--- src/rtl/riscv64g_mem_arb.sv ---
// Two-port (instruction fetch / data memory) arbiter onto a single memory
// command channel. It keeps one transaction outstanding, uses round-robin
// on ties, and completes with an error after TIMEOUT cycles of silence.
module riscv64g_mem_arb #(
  parameter int unsigned XLEN    = 64,
  parameter int unsigned TIMEOUT = 255
) (
  input  logic              CLK,
  input  logic              RSTn,
  // instruction fetch port
  input  logic              IF_REQ,
  input  logic [XLEN-1:0]   IF_ADDR,
  output logic              IF_GNT,
  output logic              IF_RVALID,
  output logic [XLEN-1:0]   IF_RDATA,
  output logic              IF_ERR,
  // data memory port
  input  logic              DM_REQ,
  input  logic              DM_WE,
  input  logic [XLEN-1:0]   DM_ADDR,
  input  logic [XLEN-1:0]   DM_WDATA,
  input  logic [XLEN/8-1:0] DM_BE,
  output logic              DM_GNT,
  output logic              DM_RVALID,
  output logic [XLEN-1:0]   DM_RDATA,
  output logic              DM_ERR,
  // shared memory command / response
  output logic              MEM_REQ,
  output logic              MEM_WE,
  output logic [XLEN-1:0]   MEM_ADDR,
  output logic [XLEN-1:0]   MEM_WDATA,
  output logic [XLEN/8-1:0] MEM_BE,
  input  logic              MEM_GNT,
  input  logic              MEM_RVALID,
  input  logic [XLEN-1:0]   MEM_RDATA
);

  localparam int unsigned BW = XLEN / 8;
  localparam int unsigned CW = 16;

  typedef enum logic [1:0] {
    S_IDLE  = 2'd0,
    S_ISSUE = 2'd1,
    S_WAIT  = 2'd2
  } state_t;

  state_t          state_q;
  state_t          state_d;

  // latched command and ownership
  logic            cmd_we;
  logic [XLEN-1:0] cmd_addr;
  logic [XLEN-1:0] cmd_wdata;
  logic [BW-1:0]   cmd_be;
  logic            owner_dm;
  logic            last_dm;
  logic [CW-1:0]   tmo_cnt;

  logic            grant_pend;
  logic            grant;
  logic            pick_dm;
  logic            mem_done;
  logic            tmo_hit;
  logic            tmo_err;
  logic            finish;

  logic            if_gnt_d;
  logic            dm_gnt_d;
  logic            if_rvalid_d;
  logic            dm_rvalid_d;
  logic            err_d;
  logic [XLEN-1:0] rdata_d;

  // A registered grant pulse means the command is already latched; the
  // FSM moves to ISSUE in the cycle after the pulse is visible.
  assign grant_pend = IF_GNT | DM_GNT;
  assign grant      = (state_q == S_IDLE) && !grant_pend && (IF_REQ || DM_REQ);
  assign pick_dm    = DM_REQ && (!IF_REQ || !last_dm);
  assign mem_done   = MEM_RVALID &&
                      ((state_q == S_WAIT) || ((state_q == S_ISSUE) && MEM_GNT));
  // counter reads k in the k-th cycle after ISSUE entry, so the error
  // completion becomes visible exactly TIMEOUT cycles after entry
  assign tmo_hit    = (state_q != S_IDLE) &&
                      ((17'(tmo_cnt) + 17'd1) == 17'(TIMEOUT));
  assign tmo_err    = tmo_hit && !mem_done;
  assign finish     = mem_done || tmo_hit;

  // memory command comes straight from the command register
  assign MEM_REQ   = (state_q == S_ISSUE);
  assign MEM_WE    = cmd_we;
  assign MEM_ADDR  = cmd_addr;
  assign MEM_WDATA = cmd_wdata;
  assign MEM_BE    = cmd_be;

  // state register
  always_ff @(posedge CLK or negedge RSTn) begin
    if (!RSTn) begin
      state_q <= S_IDLE;
    end else begin
      state_q <= state_d;
    end
  end

  // next-state logic
  always_comb begin
    state_d = state_q;
    unique case (state_q)
      S_IDLE: begin
        if (grant_pend) state_d = S_ISSUE;
      end
      S_ISSUE: begin
        if (finish)       state_d = S_IDLE;
        else if (MEM_GNT) state_d = S_WAIT;
      end
      S_WAIT: begin
        if (finish) state_d = S_IDLE;
      end
      default: state_d = S_IDLE;
    endcase
  end

  // next values of the registered requester-side outputs
  always_comb begin
    if_gnt_d    = 1'b0;
    dm_gnt_d    = 1'b0;
    if_rvalid_d = 1'b0;
    dm_rvalid_d = 1'b0;
    err_d       = 1'b0;
    rdata_d     = '0;
    if (grant) begin
      if_gnt_d = !pick_dm;
      dm_gnt_d = pick_dm;
    end
    if (finish) begin
      if_rvalid_d = !owner_dm;
      dm_rvalid_d = owner_dm;
      err_d       = tmo_err;
      if (mem_done && !cmd_we) rdata_d = MEM_RDATA;
    end
  end

  // output registers, command register, arbitration pointer, timeout counter
  always_ff @(posedge CLK or negedge RSTn) begin
    if (!RSTn) begin
      IF_GNT    <= 1'b0;
      IF_RVALID <= 1'b0;
      IF_RDATA  <= '0;
      IF_ERR    <= 1'b0;
      DM_GNT    <= 1'b0;
      DM_RVALID <= 1'b0;
      DM_RDATA  <= '0;
      DM_ERR    <= 1'b0;
      cmd_we    <= 1'b0;
      cmd_addr  <= '0;
      cmd_wdata <= '0;
      cmd_be    <= '0;
      owner_dm  <= 1'b0;
      last_dm   <= 1'b0;
      tmo_cnt   <= '0;
    end else begin
      IF_GNT    <= if_gnt_d;
      DM_GNT    <= dm_gnt_d;
      IF_RVALID <= if_rvalid_d;
      DM_RVALID <= dm_rvalid_d;
      IF_ERR    <= if_rvalid_d & err_d;
      DM_ERR    <= dm_rvalid_d & err_d;
      IF_RDATA  <= if_rvalid_d ? rdata_d : '0;
      DM_RDATA  <= dm_rvalid_d ? rdata_d : '0;
      if (grant) begin
        owner_dm <= pick_dm;
        last_dm  <= pick_dm;
        if (pick_dm) begin
          cmd_we    <= DM_WE;
          cmd_addr  <= DM_ADDR;
          cmd_wdata <= DM_WDATA;
          cmd_be    <= DM_BE;
        end else begin
          cmd_we    <= 1'b0;
          cmd_addr  <= IF_ADDR;
          cmd_wdata <= '0;
          cmd_be    <= '1;
        end
      end
      if (state_q == S_IDLE) tmo_cnt <= '0;
      else                   tmo_cnt <= tmo_cnt + CW'(1);
    end
  end

endmodule

--- config.mk ---
export PLATFORM = ihp-sg13g2
export DESIGN_NAME = riscv64g_mem_arb
export DESIGN_NICKNAME = d
export VERILOG_FILES = /design/src/rtl/riscv64g_mem_arb.sv
export SDC_FILE = /design/constraint.sdc
export NUM_CORES = 1
export LEC_CHECK = 0
export ABC_AREA = 1
export BUFFER_PORTS_ARGS = -buffer_cell sg13g2_buf_1
export CAP_MARGIN = 30
export CELL_PAD_IN_SITES_DETAIL_PLACEMENT = 0
export CELL_PAD_IN_SITES_GLOBAL_PLACEMENT = 2
export CORE_MARGIN = 20
export CORE_UTILIZATION = 34
export DETAILED_ROUTE_END_ITERATION = 6
export PLACE_DENSITY_LB_ADDON = 0.15
export SLEW_MARGIN = 20
export SYNTH_ARGS = -nofsm -noshare
export SYNTH_HDL_FRONTEND = slang
export SYNTH_SLANG_ARGS = --single-unit
--- constraint.sdc ---
create_clock -name CLK -period 3.3 [get_ports CLK]
set_input_delay 0.165 -clock CLK [delete_from_list [all_inputs] [get_ports CLK]]
set_output_delay 0.165 -clock CLK [all_outputs]
set_load 0.02 [all_outputs]
After elaboration in Yosys (flattened, before gate mapping)
Cells that the tools add are included.
Widths: inputs -> output; s select.
{"block": "totals", "ram_bits": 0, "mem_count": 0, "latch_bits": 0, "romBits": 0, "register_bits": 290, "wordCells": 66}
{"block": "op_classes", "order_cmp": 0, "n_addsub": 2, "eq_ne": 6, "shifts": 0, "mux": 19, "n_mul": 0, "reduce_logical": 21, "div_mod_pow": 0, "bitwise": 3}
{"op": "$mux 64", "n": 6}
{"op": "$add 16x1->17 const B", "n": 1}
{"op": "$eq 17x8->1 const B", "n": 1}
{"op": "$add 16x1->16 const B", "n": 1}
{"op": "$mux 16", "n": 1}
{"op": "$logic_and 1x1->1", "n": 8}
{"op": "$mux 2", "n": 4}
{"op": "$mux 8", "n": 1}
{"op": "$logic_not 1->1", "n": 6}
{"op": "$mux 1", "n": 6}
{"op": "$pmux 2 s3", "n": 1}
{"op": "$logic_or 1x1->1", "n": 4}
{"op": "$ne 2x2->1 const B", "n": 2}
{"op": "$ne 3x1->1 const B", "n": 1}
{"op": "$reduce_and 3->1", "n": 1}
{"op": "$and 1x1->1", "n": 2}
{"op": "$eq 2x1->1 const B", "n": 1}
{"op": "$eq 2x2->1 const B", "n": 1}
{"op": "$logic_not 2->1", "n": 1}
{"op": "$reduce_bool 2->1", "n": 1}
{"op": "$or 1x1->1", "n": 1}

Logic depth before layout (Yosys ltp)
Gate-level depths: netlist (run 1).
{"block": "logic_depth", "depth_word": 8, "mapped_depth": 19}

Least setup slack after synthesis (run 1)
OpenSTA, ideal clock, no wires.
{"block": "synth_timing", "kind": "flip-flop to flip-flop", "start": "reg tmo_cnt[0]", "end": "reg DM_RDATA[23]", "arrival_time_ns": 1.578, "n_path_buf": 2, "synth_period_minus_slack_ns": 1.708, "setup_time_ns": 0.130, "stages_incl_launch_ff": 16, "slack_ns": 1.592, "required_ns": 3.170, "cell_sequence": "dfrbpq_1 nand2_2 nor3_2 nand3_1 nor3_2 nand4_1 nor2_2 nand2_1 xnor2_1 nor2_2 nand2_2 nand2_2 nand2_2 buf_8 buf_16 nor3_2"}
{"block": "synth_via", "elab_chain_len": 6, "elab_cells_between_ends": 7, "classes_between": "1 x add/sub; 1 x eq/ne; 3 x mux; 2 x reduce/logical"}
{"item": "start: declaration", "line_no": "57", "source": "logic [CW-1:0] tmo_cnt;"}
{"item": "start signal: assignment", "line_no": "185", "source": "else tmo_cnt <= tmo_cnt + CW'(1);"}
{"item": "$add 16x1->17 *", "line_no": "84", "source": "((17'(tmo_cnt) + 17'd1) == 17'(TIMEOUT));"}
{"item": "$eq 17x8->1 *", "line_no": "84"}
{"item": "$logic_and 1x1->1 *", "line_no": "83", "source": "assign tmo_hit = (state_q != S_IDLE) &&"}
{"item": "$logic_or 1x1->1 *", "line_no": "86", "source": "assign finish = mem_done || tmo_hit;"}
{"item": "$mux 64 or $mux 1 (tied branches)", "line_no": "134", "source": "if (finish) begin"}
{"item": "$mux 64 *", "line_no": "168", "source": "DM_RDATA <= dm_rvalid_d ? rdata_d : '0;"}
{"item": "end signal: assignment", "line_no": "168"}
{"item": "end: declaration", "line_no": "25", "source": "output logic [XLEN-1:0] DM_RDATA,"}
Every way passes the cells marked *; elsewhere a longest branch is shown, timed or not.
A chain may end at the register's enable or synchronous reset.

Worst setup path after layout (run 1)
{"block": "layout_timing", "start": "reg tmo_cnt[0]", "end": "reg DM_RDATA[62]"}
The elaborated chain is that of the path after synthesis.

==> results of run 1 <==
worst max path at each step:
stage          startpoint            to  slack (ns)  cells past startpoint
6_report       tmo_cnt[0]  DM_RDATA[62]        0.93                     16
5_1_grt        tmo_cnt[0]  DM_RDATA[62]        0.66                     16
4_1_cts        tmo_cnt[0]  DM_RDATA[62]        0.90                     16
3_5_place_dp   tmo_cnt[0]  DM_RDATA[62]        0.95                     16
3_3_place_gp   tmo_cnt[0]  DM_RDATA[56]        1.05                     19
2_1_floorplan  tmo_cnt[0]  DM_RDATA[23]        1.59                     15
cells in the mapped netlist (4+ instances only):
cell / count / area (sq um)
a22oi_1: 8 / 86.79
buf_1: 53 / 384.7
buf_16: 10 / 453.6
dfrbpq_1: 290 / 14210
inv_1: 167 / 909.0
nand2_1: 273 / 1981
nand2_2: 6 / 65.32
nand3_1: 74 / 671.3
nor2_1: 22 / 159.7
nor2b_1: 4 / 36.29
nor3_1: 38 / 344.7
nor3_2: 101 / 1649
o21ai_1: 70 / 635.0
xnor2_1: 4 / 58.06
registers in the layout (all words and copies together), names as in the netlist:
| signal | flops |
|---|---|
| tmo_cnt | 16 |
| last_dm | 1 |
| DM_RDATA | 64 |
| MEM_ADDR | 64 |
| MEM_BE | 8 |
| MEM_WE | 1 |
| IF_GNT | 1 |
| DM_RVALID | 1 |
| state_q | 2 |
| IF_RVALID | 1 |
| DM_ERR | 1 |
| IF_RDATA | 64 |
| IF_ERR | 1 |
| DM_GNT | 1 |
| MEM_WDATA | 64 |
routing by layer:
metal / track usage [%] / wire length [microns]
Metal5: 0 / 0
Metal4: 0 / 520
Metal3: 15.38 / 29200
Metal2: 21.88 / 32370
tightest hold or removal path, cell delays in order:
cell and delay (ns):
buf_1 0.05, nand2_1 0.04, o21ai_1 0.04
stage by stage:
step | hold slack [ns] | utilization [%] | setup WS (ns) | std cells | area (sq um)
after floorplan | 0.2620 | - | 1.592 | 1137 | 21850
after global placement | 0.2790 | 41.08 | 1.049 | 1756 | 25930
after detailed placement | 0.2844 | 41.08 | 0.9549 | 1756 | 25930
after CTS | 0.00003245 | 45.43 | 0.9049 | 1847 | 28670
after global routing | 0.0008323 | 45.45 | 0.6584 | 1848 | 28680
final | 0.02772 | 45.45 | 0.9261 | 1848 | 28680
logic make-up after synthesis:
logic type / Yosys count / synth area share [%]
compound gates: 80 / 3.403
simple gates: 529 / 22.97
buf+inv: 234 / 8.345
xor+xnor: 4 / 0.2657
flops: 290 / 65.02
layout make-up:
cell class	count	area (sq um)	area share (%)
inverters	167	909.0	3.169
multi-input cells	613	5821	20.29
repair buffers	728	5675	19.79
clock buffers	50	2072	7.224
flip-flops and latches	290	14210	49.53
where the power goes:
group / switching [W] / total [W] / internal (W)
Clock: 0.00104 / 0.00304 / 0.00200
Combinational: 0.00180 / 0.00258 / 0.000783
Sequential: 0.000233 / 0.00611 / 0.00588
Total: 0.00308 / 0.0117 / 0.00866
==> results.yml, run 1 <==
setup_path:
  crit_path_cell_trace: "nand2_2 > nor3_2 > nand3_1 > nor3_2 > nand4_1 > nor2_2 > nand2_1 > xnor2_1 > nor2_2 > nand2_2 > nand2_2 > nand2_2 > buf_1 > buf_1 > buf_1 > nor3_2"
  worstSetupPathType: "flop to flop"
  cp-end-kind: "flop"
  required_ns: 3.47
  rr_worst_depth: 16
  reg2reg_from: "tmo_cnt[0]"
  cp.arrival_ns: 2.55
  start_kind: "flop"
  max_stage_delay_ns: 0.23
  r2r_slack_ns: 0.93
  r2r_end: "DM_RDATA[62]"
  slowest_stage: "nand4_1"
  cp.buffers_inverters: 3
  cp_max_fo: 7
  cp_common_cell: "nand2_2"
  cp_top_family: "simple AND/OR/NAND/NOR gates"
power_and_ir_drop:
  power_density_nw_per_um2: 409.2
  power_w: 0.01174
  p_leak_nw: 2298
  vdd_drop_max_uv: 8000
timing:
  setup-violations-final: 0
  tightest_slew_ns: 0.4346
  slew_headroom_pct: 82.67
  setup_tns_ns: 0
  rsz0062_at_grt: "no"
  drv_slew: 0
  final.period_utilization_pct: 71.94
  skew_ns: 0.01106
  hold_violations: 0
  period_needed_ns: 2.374
  fmax_mhz: 421.2
  drv_fanout: 0
drt:
  vias: 9878
  antenna_left: 0
  totalWireLength_mm: 62.09
  dr.pass1.iters: 4
  drc_errors: 0
  avgRoutedWirePerCell_microns: 33.60
  viasPerCell: 5.345
  drtIter0Drc: 449
floorplanning:
  dieArea_sq_um: 86150
  rows: 66
  dieHeight_microns: 293.5
  start_util_pct: 34.62
  core_area_sq_um: 63110
  num_io_pins: 543
  tap_cells: 0
  die_x_microns: 293.5
clock_tree:
  clkLatencyLatePin_ns: 0.31
  cts_resized: 0
  clockBufferDepth: 3
  ctsRootBufferMaster: "buf_8"
  cts_tree: "done"
  numCtsBuffers: 46
  h-tree-depth: 3
  cts_setup_buffers: 0
  clock-sinks: 290
  hold_buffers: 41
  path_clk_slew_ns: 0.03
placed_design:
  place.gp.congestion: 0.6126
  place.port_buffers: 542
  dpl.hpwl_mm: 51.62
layout:
  nFillCells: 3844
  drive_gt1_share_pct: 8.820
  area_delta_synth_final_pct: 31.27
  layout_commonest_cell: "buf_1"
  nNetsFinal: 2117
  final_cell_mix: "buf_1 (683), dfrbpq_1 (290), nand2_1 (273)"
  n_antenna_cell: 0
logic_synthesis:
  synth_nets: 1408
  ys_warn_count: 1
  ys_types: 22
  synth-seq-cells: 290
  syn-instance-count: 1137
  ys_seq_area_share_pct: 65.02
  synth_area_sq_um: 21850
  synth_area_per_cell_sq_um: 19.22
  synth_ff_type: "dfrbpq_1"
status:
  status: "complete, no violations"
grt:
  grt_usage_pct: 9.157
  overflow: 0
  grt_max_degree: 9
  grt_pass1_wl_mm: 87.65
  grt_pass1_vias: 10860
  antenna_found_initial: 0
hold_path:
  hold_path_end: "MEM_WE"
  hp-class: "primary input to flop"
  worstHoldPathCells: 3
  hp-start: "DM_WE"
job:
  cap_violations: 0
Note: power is estimated with default switching activity, not from simulation.
==> inputs of run 2 (changes only) <==
Settings changed: ABC_AREA 1 to 0, CORE_UTILIZATION 34 to 31.
Clock period 3.3 ns to 2.2 ns, I/O delays scaled along.
==> run 2 against run 1 <==
Global-route usage grew 0.21 points. Clock power grew 51%. Worst hold slack gained 0.011 ns. Synthesized cell count shrank 13%. Sequential power grew 53%. Wire length grew 2.7%.
==> results.yml, run 2 <==
floorplanning:
  core_area_sq_um: 63470
  dieArea_sq_um: 86980
  start_util_pct: 31.74
  num_io_pins: 543
  rows: 66
  dieHeight_microns: 294.9
  tap_cells: 0
  die_x_microns: 294.9
power_and_ir_drop:
  power_w: 0.01898
  p_leak_nw: 2239
  p_int_w: 0.01427
  seqPwrFrac_pct: 49.2
  p_sw_share_pct: 24.80
  vdd_drop_max_uv: 8902
  power_density_nw_per_um2: 608.8
  power_switching_w: 0.004706
  combPwrFrac_pct: 26.7
  pwr-share-clk_pct: 24.2
hold_path:
  hp-start: "IF_ADDR[17]"
  worstHoldPathCells: 3
  hold_path_end: "MEM_ADDR[17]"
  hp-class: "primary input to flop"
layout:
  n_antenna_cell: 0
  nNetsFinal: 2203
  fin_cells: 1934
  drive_gt1_share_pct: 3.619
  layout_commonest_cell: "buf_1"
  multi_input_area_sq_um: 4944
  area_delta_synth_final_pct: 54.71
  post-route-util_pct: 49.11
  final-seq-area_sq_um: 14210
  final_cell_mix: "buf_1 (682), dfrbpq_1 (290), dlygate4sd3_1 (265)"
  nFillCells: 3685
setup_path:
  r2r_end: "MEM_ADDR[38]"
  rr_worst_depth: 7
  worstSetupStartpoint: "state_q[1]"
  required_ns: 2.39
  r2r_slack_ns: 0.25
  cp-end-kind: "flop"
  start_kind: "flop"
  worstSetupPathType: "flop to flop"
  reg2reg_from: "state_q[1]"
  cp_max_fo: 8
  cp.arrival_ns: 2.15
drt:
  antenna_left: 0
  drtIter0Drc: 499
  drc_errors: 0
  dr.pass1.iters: 4
  totalWireLength_mm: 63.75
  vias: 10180
  avgRoutedWirePerCell_microns: 32.96
  viasPerCell: 5.265
logic_synthesis:
  ys_types: 27
  ys_seq_area_share_pct: 70.53
  yosysMostFrequentCell: "dfrbpq_1"
  synthSimpleGateAreaFrac_pct: 19.07
  synth_area_leaders: "dfrbpq_1 (71%), nand3_1 (6.0%), and2_1 (5.9%)"
  synth-seq-cells: 290
  synth_comb_area_leader: "simple AND/OR/NAND/NOR gates"
  synth_top_cell_area_share_pct: 70.53
  synth_area_sq_um: 20150
  synth_compound_area_share_pct: 4.364
  synth_area_per_cell_sq_um: 20.45
  ys_warn_count: 1
  syn-instance-count: 985
  synth_nets: 1256
  synth_ff_type: "dfrbpq_1"
  synth_xor_area_share_pct: 1.009
  synth.top_cells.by_count: "dfrbpq_1 (290), nand2_1 (135), nand3_1 (134)"
  synthMuxAreaShare_pct: 0.09008
  yosys.area.top_type: "dfrbpq_1"
grt:
  grt_usage_pct: 9.367
  overflow: 0
  antenna_found_initial: 0
  grt_pass1_wl_mm: 90.40
  grt_max_degree: 9
  grt_pass1_vias: 11280
clock_tree:
  clkLatencyLatePin_ns: 0.31
  h-tree-depth: 3
  clock-sinks: 290
  path_clk_slew_ns: 0.03
  numCtsBuffers: 46
  ctsRootBufferMaster: "buf_8"
  clockBufferDepth: 3
  cts_setup_buffers: 0
  cts_tree: "done"
timing:
  rsz0062_at_grt: "no"
  setup-violations-final: 0
  setup_tns_ns: 0
  tightest_slew_ns: 0.4233
  skew_ns: 0.009926
  drv_fanout: 0
  period_needed_ns: 1.955
  fmax_mhz: 511.6
  hold_violations: 0
  slew_headroom_pct: 83.12
  final.period_utilization_pct: 88.84
  drv_slew: 0
status:
  status: "complete, no violations"
placed_design:
  place.gp.congestion: 0.6140
  dpl.hpwl_mm: 51.00
  place.port_buffers: 542
  dpl.cell_count: 1619
job:
  cap_violations: 0
## run 2: cell count changes after synthesis, moves of 6 or more
cell	previous run	this run
buf_1	53	38
nand2_2	6	0
nand2_1	273	135
nor3_1	38	6
buf_16	10	0
inv_1	167	84
buf_2	0	24
o21ai_1	70	3
nand3_1	74	134
a22oi_1	8	74
and2_1	3	131
nor3_2	101	1
xor2_1	0	7
## run 2: metrics by stage
step / area, sq um / setup WS, ns / hold slack, ns
floorplan: 20150 / 0.9577 / 0.1687
global placement: 24770 / 0.5834 / 0.2666
detailed placement: 24770 / 0.5238 / 0.2676
CTS: 31150 / 0.2032 / 0.003450
global route: 31170 / 0.05333 / 0.001016
finish: 31170 / 0.2454 / 0.03895
## run 2: logic make-up (layout without fill, tap and decap cells)
family | count (synthesis) | in the layout
DFF | 290 | 290
buffers and inverters | 149 | 1098
AOI/OAI and AO/OA | 82 | 82
and+or+nand+nor | 449 | 449
xor gates and xnor gates | 14 | 14
muxes | 1 | 1
## run 2: cell type report
cell class	count	share of cell area, %
inverter	84	1.467
clock buffer	50	6.648
timing repair buffer	964	30.44
sequential	290	45.58
multi-input combinational	546	15.86
## run 2: worst max-delay path, stage by stage (launching register included)
cell and delay, ns:
dfrbpq_1 0.19, nor4_1 0.26, nor2b_1 0.41, buf_2 0.22, buf_1 0.19, nand3_1 0.13
nand3_1 0.07, dlygate4sd3_1 0.37
## run 2: how the worst max path moves through the flow
stage	to	slack [ns]	cells after the start
floorplan	DM_ERR	0.96	7
global placement	IF_RDATA[6]	0.58	7
detailed placement	IF_RDATA[9]	0.52	7
CTS	MEM_ADDR[38]	0.20	7
global route	MEM_ADDR[38]	0.05	7
finish	MEM_ADDR[38]	0.25	7
## run 2: routing by layer
metal	track usage, %	wire (microns)
Metal5	0	0
Metal3	15.47	29380
Metal4	0.1684	1233
Metal2	22.52	33140
## run 2: what timing repair did
item                                   4_1_cts  5_1_grt
hold buffers                               264        1
endpoints found under the hold margin      265        1
resized for setup                            0        0
## run 2: power by group through the flow
| stage | logic (W) | clock network (W) | registers, W |
|---|---|---|---|
| after floorplan | 0.00148 | 0 | 0.0100 |
| after detailed placement | 0.00393 | 0 | 0.00939 |
| after global placement | 0.00393 | 0 | 0.00937 |
| after global routing | 0.00554 | 0.00483 | 0.00942 |
| after CTS | 0.00508 | 0.00464 | 0.00933 |
| final | 0.00506 | 0.00458 | 0.00933 |
==> inputs of run 3 (changes only) <==
Settings changed: CELL_PAD_IN_SITES_DETAIL_PLACEMENT 0 to 1, CELL_PAD_IN_SITES_GLOBAL_PLACEMENT 2 to 1, CORE_UTILIZATION 31 to 38.
==> run 3 against run 2 <==
Sequential share of layout area is 0.74 points higher. Via count is 4.8% higher. Worst hold slack worse by 0.016 ns. Largest cell class unchanged. Highest routed layer unchanged.
==> results.yml, run 3 (synthesis gave the netlist of run 2 again) <==
timing:
  period_needed_ns: 1.907
  drv_fanout: 0
  fmax_mhz: 524.5
  tightest_slew_ns: 0.4949
  slew_headroom_pct: 80.26
  final.period_utilization_pct: 86.67
  setup-violations-final: 0
  skew_ns: 0.009557
  drv_slew: 0
  rsz0062_at_grt: "no"
  setup_tns_ns: 0
  hold_violations: 0
grt:
  overflow: 0
  grt_usage_pct: 12.27
  antenna_found_initial: 0
  grt_pass1_vias: 11590
  grt_max_degree: 9
  grt_pass1_wl_mm: 99.53
drt:
  drtIter0Drc: 550
  totalWireLength_mm: 69.72
  vias: 10670
  viasPerCell: 5.612
  avgRoutedWirePerCell_microns: 36.67
  drc_errors: 0
  antenna_left: 0
  dr.pass1.iters: 4
power_and_ir_drop:
  vdd_drop_max_uv: 7734
  power_density_nw_per_um2: 618.4
  p_leak_nw: 1395
  p_int_w: 0.01406
  combPwrFrac_pct: 26.3
  seqPwrFrac_pct: 49.7
  p_sw_share_pct: 25.89
  power_switching_w: 0.004910
  pwr-share-clk_pct: 24.0
hold_path:
  hp-start: "IF_ADDR[20]"
  hp-class: "primary input to flop"
  worstHoldPathCells: 3
  hold_path_end: "MEM_ADDR[20]"
layout:
  final_cell_mix: "buf_1 (679), dfrbpq_1 (290), dlygate4sd3_1 (236)"
  fin_cells: 1901
  area_delta_synth_final_pct: 52.25
  post-route-util_pct: 58.82
  layout_commonest_cell: "buf_1"
  nNetsFinal: 2170
  n_antenna_cell: 0
  drive_gt1_share_pct: 3.630
floorplanning:
  start_util_pct: 38.63
  rows: 60
  tap_cells: 0
  num_io_pins: 543
  dieHeight_microns: 270.2
  core_area_sq_um: 52150
  dieArea_sq_um: 73030
  die_x_microns: 270.2
placed_design:
  dpl.hpwl_mm: 50.58
  place.port_buffers: 542
  place.gp.congestion: 0.6379
  dpl.cell_count: 1615
setup_path:
  r2r_slack_ns: 0.29
  rr_worst_depth: 8
  cp-end-kind: "flop"
  cp_max_fo: 8
  reg2reg_from: "state_q[1]"
  required_ns: 2.39
  cp.arrival_ns: 2.10
  r2r_end: "MEM_ADDR[32]"
  worstSetupPathType: "flop to flop"
  start_kind: "flop"
clock_tree:
  numCtsBuffers: 46
  clock-sinks: 290
  cts_setup_buffers: 0
  ctsRootBufferMaster: "buf_8"
  clockBufferDepth: 3
  h-tree-depth: 3
  path_clk_slew_ns: 0.03
  clkLatencyLatePin_ns: 0.31
  cts_tree: "done"
job:
  cap_violations: 0
status:
  status: "complete, no violations"
run 3: cell count changes in the layout (fill, tap and decap cells not counted):
cell           previous run  this run
buf_4                     2         1
buf_8                    12        13
buf_1                   682       679
dlygate4sd3_1           265       236
buf_2                    12        11
run 3: final cells by class:
cell class / count / area, sq um
Clock buffer: 50 / 2072
Fill cell: 3294 / 21480
Inverter: 84 / 457.2
Multi-Input combinational cell: 546 / 4944
Sequential cell: 290 / 14210
Timing Repair Buffer: 931 / 8990
run 3: worst max-delay path by stage:
stage	from	endpoint	slack (ns)	cells past startpoint
floorplan	tmo_cnt[0]	DM_ERR	0.96	7
global placement	state_q[0]	IF_RDATA[52]	0.48	7
detailed placement	state_q[0]	IF_RDATA[44]	0.42	7
CTS	state_q[1]	MEM_ADDR[32]	0.33	7
global route	state_q[0]	MEM_ADDR[37]	0.14	7
finish	state_q[1]	MEM_ADDR[32]	0.29	8
run 3: power groups by stage:
stage                     clock network, W  logic, W  registers (W)
after floorplan                          0   0.00148         0.0100
after global placement                   0   0.00391        0.00939
after detailed placement                 0   0.00396        0.00943
after CTS                          0.00458   0.00486        0.00938
after global routing               0.00476   0.00541        0.00950
final                              0.00456   0.00498        0.00942
run 3: worst max-delay path, stage by stage (launching register included):
cell and delay [ns]:
dfrbpq_1 0.19, nor4_1 0.25, nor2b_1 0.23, buf_8 0.13
buf_1 0.20, buf_1 0.23, nand2_1 0.12, nand3_1 0.05
dlygate4sd3_1 0.38
run 3: routing by layer:
metal   part of all wire, %  wire (microns)  GRT usage (%)  up-vias
Metal5                    0               0              0        -
Metal4                  2.3            1621         0.4036        0
Metal3                   47           32660          19.96      164
Metal2                   51           35440          29.77     5217
Metal1                    -               -              -     5287
run 3: metrics by stage:
| step | area (sq um) | setup slack [ns] | hold WS [ns] | power (W) |
|---|---|---|---|---|
| 2_1_floorplan | 20150 | 0.9577 | 0.1687 | 0.01151 |
| 3_3_place_gp | 24740 | 0.4781 | 0.2673 | 0.01330 |
| 3_5_place_dp | 24740 | 0.4152 | 0.2667 | 0.01339 |
| 4_1_cts | 30620 | 0.3300 | 0.0001085 | 0.01881 |
| 5_1_grt | 30670 | 0.1402 | 0.002472 | 0.01968 |
| 6_report | 30670 | 0.2933 | 0.02280 | 0.01897 |
run 3: timing repair:
item,in CTS,in global routing
hold buffers,233,3
hold endpoints to repair,251,3
resized for setup,0,0
endpoints found under the setup margin,0,0
